--- src/rtl/mem_pkg.sv ---
// Shared types and constants for the two-port memory arbiter.
package mem_pkg;

  localparam int unsigned ADDR_W = 16;
  localparam int unsigned DATA_W = 16;
  localparam int unsigned SIZE_W = 2;

  localparam logic [SIZE_W-1:0] MEM_SIZE_BYTE = 2'd1;
  localparam logic [SIZE_W-1:0] MEM_SIZE_WORD = 2'd2;

  typedef enum logic [1:0] {
    ST_IDLE  = 2'd0,
    ST_ISSUE = 2'd1,
    ST_WAIT  = 2'd2
  } arb_state_t;

  typedef struct packed {
    logic              write;
    logic [SIZE_W-1:0] size;
    logic [ADDR_W-1:0] addr;
    logic [DATA_W-1:0] data;
  } mem_req_t;

  // Winner selection: 0 = port 0, 1 = port 1. A lone pending port always wins.
  function automatic logic arb_pick(input logic fixed_prio, input logic p0_pend,
                                    input logic p1_pend, input logic rr_ptr);
    if (p0_pend && p1_pend) begin
      return fixed_prio ? 1'b0 : rr_ptr;
    end
    return p1_pend;
  endfunction

endpackage

--- src/rtl/mem_arb_port.sv ---
// One-entry request buffer for a single arbiter port.
module mem_arb_port
  import mem_pkg::*;
(
  input  logic              I_clk,
  input  logic              I_reset,
  input  logic              exec,
  input  logic              write,
  input  logic [SIZE_W-1:0] size,
  input  logic [ADDR_W-1:0] addr,
  input  logic [DATA_W-1:0] data,
  input  logic              complete,
  output logic              ready,
  output logic              pending,
  output mem_req_t          req
);

  // Capture on exec while ready; free the slot on completion. ready rises
  // one edge after reset release because it simply tracks !pending.
  always_ff @(posedge I_clk) begin
    if (I_reset) begin
      ready   <= 1'b0;
      pending <= 1'b0;
      req     <= '0;
    end else if (complete) begin
      ready   <= 1'b1;
      pending <= 1'b0;
    end else if (exec && ready) begin
      ready     <= 1'b0;
      pending   <= 1'b1;
      req.write <= write;
      req.size  <= size;
      req.addr  <= addr;
      req.data  <= data;
    end else begin
      ready <= !pending;
    end
  end

endmodule

--- src/rtl/mem_arbiter.sv ---
// Two-port arbiter in front of a single shared memory request interface.
module mem_arbiter
  import mem_pkg::*;
#(
  parameter int unsigned FIXED_PRIO = 0
) (
  input  logic              I_clk,
  input  logic              I_reset,
  input  logic              I_p0_exec,
  input  logic              I_p0_write,
  input  logic [SIZE_W-1:0] I_p0_size,
  input  logic [ADDR_W-1:0] I_p0_addr,
  input  logic [DATA_W-1:0] I_p0_data,
  output logic              O_p0_ready,
  output logic [DATA_W-1:0] O_p0_data,
  output logic              O_p0_data_ready,
  input  logic              I_p1_exec,
  input  logic              I_p1_write,
  input  logic [SIZE_W-1:0] I_p1_size,
  input  logic [ADDR_W-1:0] I_p1_addr,
  input  logic [DATA_W-1:0] I_p1_data,
  output logic              O_p1_ready,
  output logic [DATA_W-1:0] O_p1_data,
  output logic              O_p1_data_ready,
  input  logic              MEM_ready,
  input  logic [DATA_W-1:0] MEM_data_in,
  input  logic              MEM_data_ready,
  output logic              MEM_exec,
  output logic              MEM_write,
  output logic [SIZE_W-1:0] MEM_size,
  output logic [ADDR_W-1:0] MEM_addr,
  output logic [DATA_W-1:0] MEM_data_out
);

  arb_state_t state;
  logic       owner;
  logic       rr_ptr;

  logic       p0_pending, p1_pending;
  mem_req_t   p0_req, p1_req;
  logic       grant_c;
  mem_req_t   grant_req_c;
  logic       done_c;
  logic       p0_complete_c, p1_complete_c;

  mem_arb_port u_port0 (
    .I_clk    (I_clk),
    .I_reset  (I_reset),
    .exec     (I_p0_exec),
    .write    (I_p0_write),
    .size     (I_p0_size),
    .addr     (I_p0_addr),
    .data     (I_p0_data),
    .complete (p0_complete_c),
    .ready    (O_p0_ready),
    .pending  (p0_pending),
    .req      (p0_req)
  );

  mem_arb_port u_port1 (
    .I_clk    (I_clk),
    .I_reset  (I_reset),
    .exec     (I_p1_exec),
    .write    (I_p1_write),
    .size     (I_p1_size),
    .addr     (I_p1_addr),
    .data     (I_p1_data),
    .complete (p1_complete_c),
    .ready    (O_p1_ready),
    .pending  (p1_pending),
    .req      (p1_req)
  );

  // Arbitration result and completion detection for the current owner.
  assign grant_c       = arb_pick(FIXED_PRIO != 0, p0_pending, p1_pending, rr_ptr);
  assign grant_req_c   = grant_c ? p1_req : p0_req;
  assign done_c        = (state == ST_WAIT) && (MEM_write ? MEM_ready : MEM_data_ready);
  assign p0_complete_c = done_c && !owner;
  assign p1_complete_c = done_c && owner;

  // Arbiter FSM; memory request fields stay loaded until the next grant.
  always_ff @(posedge I_clk) begin
    if (I_reset) begin
      state           <= ST_IDLE;
      owner           <= 1'b0;
      rr_ptr          <= 1'b0;
      MEM_exec        <= 1'b0;
      MEM_write       <= 1'b0;
      MEM_size        <= '0;
      MEM_addr        <= '0;
      MEM_data_out    <= '0;
      O_p0_data       <= '0;
      O_p1_data       <= '0;
      O_p0_data_ready <= 1'b0;
      O_p1_data_ready <= 1'b0;
    end else begin
      MEM_exec        <= 1'b0;
      O_p0_data_ready <= 1'b0;
      O_p1_data_ready <= 1'b0;
      case (state)
        ST_IDLE: begin
          if ((p0_pending || p1_pending) && MEM_ready) begin
            owner        <= grant_c;
            MEM_write    <= grant_req_c.write;
            MEM_size     <= grant_req_c.size;
            MEM_addr     <= grant_req_c.addr;
            MEM_data_out <= grant_req_c.data;
            MEM_exec     <= 1'b1;
            state        <= ST_ISSUE;
          end
        end
        ST_ISSUE: begin
          state <= ST_WAIT;
        end
        ST_WAIT: begin
          if (done_c) begin
            if (!MEM_write) begin
              if (owner) begin
                O_p1_data       <= MEM_data_in;
                O_p1_data_ready <= 1'b1;
              end else begin
                O_p0_data       <= MEM_data_in;
                O_p0_data_ready <= 1'b1;
              end
            end
            rr_ptr <= !owner;
            state  <= ST_IDLE;
          end
        end
        default: begin
          state <= ST_IDLE;
        end
      endcase
    end
  end

endmodule

--- config.mk ---
export PLATFORM = asap7
export DESIGN_NAME = mem_arbiter
export DESIGN_NICKNAME = d
export VERILOG_FILES = /design/src/rtl/mem_pkg.sv /design/src/rtl/mem_arb_port.sv /design/src/rtl/mem_arbiter.sv
export SDC_FILE = /design/constraint.sdc
export NUM_CORES = 1
export LEC_CHECK = 0
export BUFFER_PORTS_ARGS = -buffer_cell BUFx2_ASAP7_75t_R
export CAP_MARGIN = 10
export CORE_AREA = 1.2 1.2 20.7 20.9
export CORNER = WC
export CTS_CLUSTER_SIZE = 16
export DETAILED_ROUTE_END_ITERATION = 16
export DIE_AREA = 0 0 21.9 22.1
export PLACE_DENSITY_LB_ADDON = 0.15
export SLEW_MARGIN = 20
export SYNTH_ARGS = -nofsm -noshare
export SYNTH_HDL_FRONTEND = slang
export SYNTH_HIERARCHICAL = 1
export SYNTH_MINIMUM_KEEP_SIZE = 0
export SYNTH_SLANG_ARGS = --single-unit
--- constraint.sdc ---
# times in ps, capacitances in fF
create_clock -name I_clk -period 689 [get_ports I_clk]
set_input_delay 0 -clock I_clk [delete_from_list [all_inputs] [get_ports I_clk]]
set_output_delay 0 -clock I_clk [all_outputs]
set_load 2 [all_outputs]
==> run summary, run 1 <==
Run status -> completed
Via count of the first global-routing pass -> 7560
Worst endpoint required time -> 805 ps
Post-route setup slack -> 120.2 ps
Area of the die -> 484.0 um2
Area of the multi-input gates -> 38.93 um2
Count of antenna diodes in the layout -> 0
Mean area per synthesized cell -> 0.1273 um2
Port bufs -> 163
Synthesized flop and latch total -> 148
Final hold violation count -> 0
Clock latency on the worst-skew pair -> 127 ps
Cell with the largest stage delay on the worst path -> DFFHQNx1
Final critical path time including I/O delays and setup -> 568.8 ps
Synthesized instance count -> 883
Number of filler instances in the final layout -> 1950
Max VDD drop -> 1223 uV
Post-place setup slack -> 158.9 ps
Worst Hold Margin -> 2.062 ps
Die extent in y -> 22.10 um
Final Cycle Share -> 0.8255
Endpoint type of the worst setup path -> register
Setup CP Type -> register to register
Static Leakage -> 1819 nW
Total negative slack for setup checks -> 0 ps
Library cell with the largest summed area after synthesis -> DFFHQNx1
DP HPWL -> 1730 um
First-pass iteration count of the detailed router -> 4
Achievable clock frequency -> 1758 MHz
Gp weighted congestion -> 0.5120
Peak fanout along the critical path -> 25
Cell row count -> 72
Remaining global-route overflow -> 0
DR iter-0 viols -> 242
Part of the power in registers -> 0.433
Post-layout nets -> 1270
CTS H-tree lvls -> 4
Synth cell types -> 31
YS warnings -> 34
Core Area -> 377.9 um2
Initial core utilization -> 0.2975
Area share of the leading cell type in the synthesized netlist -> 0.3839
Maximum number of pins on one net before global-route repair -> 53
Reg area -> 43.19 um2
Internal Dissipation -> 0.3939 mW
Cts repair resizes -> 0
Number of pins with negative max-slew slack in the final report -> 0
Maximum count of clock buffers along a single path -> 2
CTS tree -> done
Number of violations of the max-capacitance limit -> 0
Setup-failing EPs final -> 0
Average wire length per cell after detail routing -> 2.095 um
Count of vias placed by the detailed router -> 8300
Syn Nets -> 975
Relative area change from synthesis to final layout -> 19.79%
Worst rel slew slack -> 0.2042
Cell Area, Synth -> 112.4 um2
Number of top-level pins -> 164
Post-CTS setup-driven buffer insertion count -> 0
Number of vias per cell after detailed routing -> 6.217
Transition at the pin with the smallest max-transition slack -> 254.7 ps
Data arrival time of the critical path -> 685 ps
Chain of cells forming the critical path -> AND2x2 > AO21x1 > NAND3x1 > NOR2x1 > BUFx3 > OR4x2 > BUFx2 > OA211x2
Die Span X -> 21.90 um
Startpoint class of the critical path -> register
Clock sinks -> 148
Power spent charging and discharging nets -> 0.1307 mW
Wire length of the first global-routing pass -> 4147 um
Aggregate global-route resource usage -> 0.06888
Biggest cell delay along the critical path -> 95 ps
Total power divided by cell area -> 3909 nW/um2
Path category of the worst min-delay check -> input port to register
Fraction of final layout cells with drive strength greater than 1 -> 0.5726
Fraction of the yosys area taken by sequential cells -> 0.3839
Routed WL -> 2797 um
Detailed-route DRC error count -> 0
Total of hold buffers inserted after clock tree synthesis -> 208
Clock tree skew after final layout -> 8.340 ps
Switching share of power -> 0.2482
TritonCTS buffer count -> 17
Clock power share -> 0.393
Remaining antenna violation count -> 0
Root Buffer -> BUFx4
Setup repair after global routing missed its margin -> no
Most area-consuming cells after synthesis -> DFFHQNx1 38%, OA211x2 14%, BUFx6f 9.3%
Worst reg-to-reg setup slack -> 120 ps
Reg clk slew, reported paths -> 24 ps
Part of the total power dissipated in combinational logic -> 0.173
-- state kept, by name, indices dropped and copies added, names as in the netlist --
register and count:
O_p0_data 16, O_p1_data 16, MEM_addr 16, owner 1, MEM_size 2, O_p1_data_ready 1, MEM_data_out 16, u_port0/pending 1
u_port1/ready 1, u_port1/req 35, u_port0/ready 1, MEM_exec 1, u_port0/req 35, MEM_write 1, O_p0_data_ready 1, rr_ptr 1
state 2, u_port1/pending 1
-- cell usage in the layout (no fill, tap or decap), drive strengths merged --
cell,netlist,final
AO32,1,1
AOI211,1,1
OR3,1,1
AND2,2,2
NAND2,71,71
OAI21,3,3
AND3,38,38
OA21,4,4
AO21,36,36
DFFHQN,148,148
OA211,135,135
NOR2,5,5
NOR3,2,2
AOI21,1,1
BUF,203,503
NAND3,1,1
OR2,2,2
OR5,2,2
INV,156,164
OR4,70,70
AND4,1,1
-- stage by stage --
step	power (mW)	util	std cells	area (um2)
after floorplan	0.3122	-	883	112.4
after global placement	0.3057	0.2807	997	106.1
after detailed placement	0.3054	0.2807	997	106.1
after CTS	0.5238	0.3359	1237	126.9
after global routing	0.5436	0.3564	1335	134.7
final	0.5265	0.3564	1335	134.7
-- per-layer routing --
| metal | part of all wire | track usage | vias up | wire length (um) |
|---|---|---|---|---|
| M7 | 0 | 0 | - | 0 |
| M6 | 0 | 0 | 0 | 0 |
| M5 | 0.036 | 0.02109 | 0 | 102 |
| M4 | 0.062 | 0.02174 | 98 | 173 |
| M3 | 0.47 | 0.1355 | 370 | 1312 |
| M2 | 0.43 | 0.1574 | 4432 | 1208 |
| M1 | - | - | 3400 | - |
-- critical path: cells and delay by family (launching register included) --
family / cells / cell delay, ps
simple gates: 4 / 241
buf+inv: 2 / 121
flops: 1 / 95
compound gates: 2 / 95
-- synth_stat cells, drive strengths merged --
cell type	n
AND2	2
AND3	38
AND4	1
AO21	36
AO32	1
AOI21	1
AOI211	1
BUF	203
DFFHQN	148
INV	156
NAND2	71
NAND3	1
NOR2	5
NOR3	2
OA21	4
OA211	135
OAI21	3
OR2	2
OR3	1
OR4	70
OR5	2
-- worst paths after layout --
kind                          startpoint                            to  cells after the start
setup reg to reg  MEM_write$_SDFFE_PP0P_  u_port0/req[15]$_SDFFE_PP0P_                      8
hold reg to reg      rr_ptr$_SDFFE_PP0P_           rr_ptr$_SDFFE_PP0P_                      1
hold / removal                 I_p1_exec  u_port1/req[24]$_SDFFE_PP0P_                      4
setup / recovery  MEM_write$_SDFFE_PP0P_  u_port0/req[15]$_SDFFE_PP0P_                      8
-- final cells by class --
type	count	share of cell area
sequential	148	0.3207
multi-input combinational	376	0.2891
timing repair buffer	479	0.2642
inverter	156	0.05251
clock buffer	24	0.03746
tap	144	0.03118
clock inverter	8	0.004980
-- power groups by stage --
stage / Sequential [mW] / Clock [mW] / Combinational (mW)
2_1_floorplan: 0.232 / 0 / 0.0807
3_3_place_gp: 0.235 / 0 / 0.0707
3_5_place_dp: 0.235 / 0 / 0.0704
4_1_cts: 0.228 / 0.211 / 0.0846
5_1_grt: 0.229 / 0.218 / 0.0967
6_report: 0.228 / 0.207 / 0.0911
-- logic make-up (layout without fill, tap and decap cells) --
family / Yosys count / in the layout / synth area share
simple gates: 195 / 195 / 0.1678
flops: 148 / 148 / 0.3839
buf+inv: 359 / 667 / 0.2699
compound gates: 181 / 181 / 0.1784
Power figures use the tool's default switching activity.
==> run 2: changes to the inputs <==
==> constraint.sdc (replaced) <==
# times in ps, capacitances in fF
create_clock -name I_clk -period 560 [get_ports I_clk]
set_input_delay 0 -clock I_clk [delete_from_list [all_inputs] [get_ports I_clk]]
set_output_delay 0 -clock I_clk [all_outputs]
set_load 2 [all_outputs]
==> run summary, run 2 (synthesis gave the netlist of run 1 again) <==
Number of vias per cell after detailed routing -> 6.229
Max VDD drop -> 1507 uV
Power spent charging and discharging nets -> 0.1574 mW
Commonest cells after routing, fill and taps aside -> 470 x BUFx2, 147 x INVx1, 146 x DFFHQNx1
TritonCTS buffer count -> 17
Relative area change from synthesis to final layout -> 19.45%
Switching share of power -> 0.2398
Most used cell along the critical path -> BUFx2
Maximum count of clock buffers along a single path -> 2
Dpl cells -> 1002
Number of violations of the max-capacitance limit -> 0
Root Buffer -> BUFx4
Number of gates on the worst path with buffers counted -> 9
Maximum number of pins on one net before global-route repair -> 42
Clock tree skew after final layout -> 8.070 ps
Setup CP Type -> register to register
Setup-failing EPs final -> 0
Core Area -> 377.9 um2
Cts repair resizes -> 0
Post-route insts no fill -> 1333
Startpoint class of the critical path -> register
Chain of cells forming the critical path -> AND2x2 > AO21x1 > NAND3x1 > NOR2x1 > BUFx3 > OR5x2 > BUFx2 > OAI21x1 > BUFx2
Worst rel slew slack -> 0.3029
Total of hold buffers inserted after clock tree synthesis -> 208
Path category of the worst min-delay check -> input port to register
Fraction of final layout cells with drive strength greater than 1 -> 0.5719
Remaining antenna violation count -> 0
Cells on worst reg2reg path -> 9
Die extent in y -> 22.10 um
Data arrival time of the critical path -> 639 ps
CTS H-tree lvls -> 4
Count of antenna diodes in the layout -> 0
Reg clk slew, reported paths -> 23 ps
Biggest cell delay along the critical path -> 98 ps
Wire length of the first global-routing pass -> 4249 um
Routed WL -> 2852 um
Static Leakage -> 1807 nW
Peak fanout along the critical path -> 37
Achievable clock frequency -> 1873 MHz
Number of top-level pins -> 164
Post-layout nets -> 1269
CTS tree -> done
Bufs and invs on worst path -> 3
Final Cycle Share -> 0.9536
Number of filler instances in the final layout -> 2021
Aggregate global-route resource usage -> 0.07112
Count of cells along the worst hold path -> 4
Initial core utilization -> 0.2975
Run status -> completed
Internal Dissipation -> 0.4971 mW
First-pass iteration count of the detailed router -> 3
Final critical path time including I/O delays and setup -> 534.0 ps
Total power divided by cell area -> 4887 nW/um2
Remaining global-route overflow -> 0
Final hold violation count -> 0
Cell with the largest stage delay on the worst path -> OR5x2
Detailed-route DRC error count -> 0
Core occupancy in the finished layout -> 0.3554
Most frequent standard cell in the layout excluding fill and tap cells -> BUFx2
Post-CTS setup-driven buffer insertion count -> 0
Clock latency on the worst-skew pair -> 127 ps
DR iter-0 viols -> 235
Worst path top cell family by delay -> simple AND/OR/NAND/NOR gates
Worst endpoint required time -> 665 ps
Part of the power in registers -> 0.426
Via count of the first global-routing pass -> 7689
Total power of the final layout -> 0.6563 mW
Worst reg-to-reg setup slack -> 26 ps
Count of vias placed by the detailed router -> 8303
Cell row count -> 72
Total negative slack for setup checks -> 0 ps
Clock power share -> 0.403
Port bufs -> 163
DP HPWL -> 1778 um
Setup repair after global routing missed its margin -> no
Part of the total power dissipated in combinational logic -> 0.172
Transition at the pin with the smallest max-transition slack -> 223.1 ps
Gp weighted congestion -> 0.5137
Number of pins with negative max-slew slack in the final report -> 0
Endpoint type of the worst setup path -> register
Die Span X -> 21.90 um
Area of the die -> 484.0 um2
Largest registers ranked by flip-flop count -> u_port0/req: 35 flops, u_port1/req: 35 flops
Clock sinks -> 148
Average wire length per cell after detail routing -> 2.140 um
-- run 2: cell count changes in the layout (fill, tap and decap cells not counted), sizes merged --
cell,change
INV,-5
BUF,+3
-- run 2: worst paths after layout --
path | from | end
setup reg to reg | MEM_write$_SDFFE_PP0P_ | u_port0/req[24]$_SDFFE_PP0P_
setup / recovery | MEM_write$_SDFFE_PP0P_ | u_port0/req[24]$_SDFFE_PP0P_
hold / removal | I_p1_exec | u_port1/req[24]$_SDFFE_PP0P_
hold reg to reg | rr_ptr$_SDFFE_PP0P_ | rr_ptr$_SDFFE_PP0P_
-- run 2: tightest hold or removal path, delay by kind of cell --
| family | cells | cell delay (ps) |
|---|---|---|
| AO/OA/AOI/OAI | 1 | 21 |
| buffers and inverters | 2 | 52 |
| AND/OR/NAND/NOR | 1 | 72 |
-- run 2: per-layer routing --
metal,vias up,routed length [um],track usage,share of wire
M7,-,0,0,0
M6,0,0,0,0
M5,0,101,0.02376,0.035
M4,95,176,0.02158,0.062
M3,348,1367,0.1433,0.48
M2,4463,1207,0.1576,0.42
M1,3397,-,-,-
-- run 2: per-stage QoR --
step                      hold slack [ps]  cell area [um2]  setup slack (ps)
after global placement              58.18            106.5             88.56
after floorplan                    -2.511            112.4             106.9
after CTS                          -55.99            127.6             30.03
after global routing                1.301            134.3             6.724
final                               6.494            134.3             25.99
after detailed placement            58.28            106.5             86.31
-- run 2: area by class of cell --
cell class / count / area [um2] / area share
clock buffer: 28 / 5.686 / 0.04234
inverter: 156 / 7.071 / 0.05265
tap: 144 / 4.199 / 0.03127
multi-input combinational: 376 / 38.93 / 0.2899
clock inverter: 3 / 0.2187 / 0.001628
timing repair buffer: 478 / 35.01 / 0.2607
sequential: 148 / 43.19 / 0.3216
-- run 2: power by group through the flow --
stage,Sequential (mW),Clock (mW),Combinational (mW)
floorplan,0.285,0,0.0989
global placement,0.288,0,0.0888
detailed placement,0.288,0,0.0886
CTS,0.280,0.269,0.106
global route,0.280,0.277,0.120
finish,0.279,0.264,0.113
==> run 3: changes to the inputs <==
==> constraint.sdc (replaced) <==
# times in ps, capacitances in fF
create_clock -name I_clk -period 490 [get_ports I_clk]
set_input_delay 0 -clock I_clk [delete_from_list [all_inputs] [get_ports I_clk]]
set_output_delay 0 -clock I_clk [all_outputs]
set_load 2 [all_outputs]
==> run summary, run 3 (synthesis gave the netlist of run 1 again) <==
TritonCTS buffer count -> 17
Number of vias per cell after detailed routing -> 6.202
Static Leakage -> 1834 nW
Worst rel slew slack -> 0.4210
Port bufs -> 163
Relative area change from synthesis to final layout -> 20.41%
Core Area -> 377.9 um2
Most frequent standard cell in the layout excluding fill and tap cells -> BUFx2
Post-layout nets -> 1275
Gp weighted congestion -> 0.5279
Placed inst area -> 106.8 um2
Endpoint type of the worst setup path -> register
Peak fanout along the critical path -> 24
Area of the die -> 484.0 um2
Average wire length per cell after detail routing -> 2.117 um
CTS tree -> done
Fraction of final layout cells with drive strength greater than 1 -> 0.5744
Largest registers ranked by flip-flop count -> u_port0/req: 35 flops, u_port1/req: 35 flops
Remaining antenna violation count -> 0
Initial core utilization -> 0.2975
Biggest cell delay along the critical path -> 95 ps
Transition at the pin with the smallest max-transition slack -> 185.3 ps
Worst path top cell family by delay -> simple AND/OR/NAND/NOR gates
Achievable clock frequency -> 2103 MHz
Total negative slack for setup checks -> 0 ps
Commonest cells after routing, fill and taps aside -> 472 x BUFx2, 147 x INVx1, 146 x DFFHQNx1
Post-route cell area -> 135.4 um2
Path category of the worst min-delay check -> input port to register
Clock tree skew after final layout -> 7.545 ps
Max VDD drop -> 2197 uV
Setup-failing EPs final -> 0
DP HPWL -> 1813 um
Count of vias placed by the detailed router -> 8311
Setup CP Type -> register to register
Number of violations of the max-capacitance limit -> 0
Startpoint class of the critical path -> register
Root Buffer -> BUFx4
Critical register-to-register path startpoint -> MEM_write$_SDFFE_PP0P_
Die Span X -> 21.90 um
Remaining global-route overflow -> 0
Reg-to-Reg End -> u_port0/req[26]$_SDFFE_PP0P_
Chain of cells forming the critical path -> AND2x2 > AO21x1 > NAND3x1 > NOR2x1 > BUFx6f > OR4x2 > BUFx2 > OA211x2
Detailed-route DRC error count -> 0
Number of pins with negative max-slew slack in the final report -> 0
First-pass iteration count of the detailed router -> 3
Final hold violation count -> 0
Startpoint of the worst setup timing path -> MEM_write$_SDFFE_PP0P_
Wire length of the first global-routing pass -> 4224 um
Setup repair after global routing missed its margin -> no
Die extent in y -> 22.10 um
Cell with the largest stage delay on the worst path -> DFFHQNx1
Routed WL -> 2837 um
Reg clk slew, reported paths -> 24 ps
Cells on worst reg2reg path -> 8
Run status -> completed
Maximum number of pins on one net before global-route repair -> 42
Total power divided by cell area -> 5688 nW/um2
Clock latency on the worst-skew pair -> 127 ps
DR iter-0 viols -> 135
Data arrival time of the critical path -> 592 ps
Cell row count -> 72
Maximum count of clock buffers along a single path -> 2
Count of antenna diodes in the layout -> 0
Bufs and invs on worst path -> 2
Clock sinks -> 148
Worst reg-to-reg setup slack -> 15 ps
Via count of the first global-routing pass -> 7697
Capturing instance or port of the critical path -> u_port0/req[26]$_SDFFE_PP0P_
CTS H-tree lvls -> 4
Final critical path time including I/O delays and setup -> 475.5 ps
Final Cycle Share -> 0.9704
Number of gates on the worst path with buffers counted -> 8
Worst endpoint required time -> 606 ps
Number of top-level pins -> 164
Aggregate global-route resource usage -> 0.07051
Post-CTS setup-driven buffer insertion count -> 0
run 3: cell types whose count changed in the layout (fill, tap and decap cells not counted):
cell,before,now
BUFx4f,3,2
BUFx2,470,472
INVx5,2,5
BUFx3,8,9
BUFx6f,0,2
INVx3,5,4
BUFx24,2,3
run 3: layer usage:
| metal | vias to the layer above | track usage | wire length [um] |
|---|---|---|---|
| M5 | 0 | 0.02134 | 92 |
| M2 | 4462 | 0.1594 | 1215 |
| M1 | 3410 | - | - |
| M4 | 93 | 0.02285 | 165 |
| M3 | 346 | 0.1400 | 1363 |
| M7 | - | 0 | 0 |
| M6 | 0 | 0 | 0 |
run 3: how the worst min path moves through the flow:
| stage | startpoint | end | slack (ps) | cells after the start |
|---|---|---|---|---|
| floorplan | I_reset | u_port1/pending$_SDFFE_PP0P_ | -3 | 1 |
| global placement | MEM_data_in[1] | O_p1_data[1]$_SDFFE_PP0P_ | 58 | 2 |
| detailed placement | MEM_data_in[11] | O_p1_data[11]$_SDFFE_PP0P_ | 58 | 2 |
| CTS | I_p1_addr[3] | u_port1/req[19]$_SDFFE_PP0P_ | -55 | 3 |
| global route | I_p1_exec | u_port1/req[24]$_SDFFE_PP0P_ | 0.07 | 4 |
| finish | I_p1_exec | u_port1/req[24]$_SDFFE_PP0P_ | 4 | 4 |
run 3: layout make-up:
class	instances	area, um2
tap	144	4.199
inverter	156	7.071
fill	1949	242.5
sequential	148	43.19
timing repair buffer	484	35.60
clock inverter	5	0.4520
clock buffer	27	5.934
multi-input combinational	376	38.93
run 3: per-stage QoR:
| stage | std cells | hold slack (ps) | total power, mW | worst slack (ps) | utilization |
|---|---|---|---|---|---|
| floorplan | 883 | -2.511 | 0.4382 | 36.89 | - |
| global placement | 1004 | 58.04 | 0.4298 | 40.53 | 0.2826 |
| detailed placement | 1004 | 58.09 | 0.4297 | 37.51 | 0.2826 |
| CTS | 1245 | -54.70 | 0.7659 | 7.932 | 0.3398 |
| global route | 1340 | 0.06928 | 0.7927 | 0.7298 | 0.3582 |
| finish | 1340 | 4.012 | 0.7701 | 14.50 | 0.3582 |
run 3: timing repair:
item / 4_1_cts / 5_1_grt
hold buffers: 209 / 95
hold endpoints to repair: 111 / 32
setup endpoints to repair: 0 / 4
gates resized for setup: 0 / 2
run 3: worst reg2reg max path, delay by kind of cell (launching register included):
kind / cells / stage delay [ps]
simple gates: 4 / 198
flops: 1 / 95
compound gates: 2 / 94
buf+inv: 2 / 79
run 3: where the power goes:
part	total [mW]	internal (mW)	switching, mW
clock network	0.322	0.204	0.118
logic	0.130	0.0702	0.0583
registers	0.319	0.308	0.00974
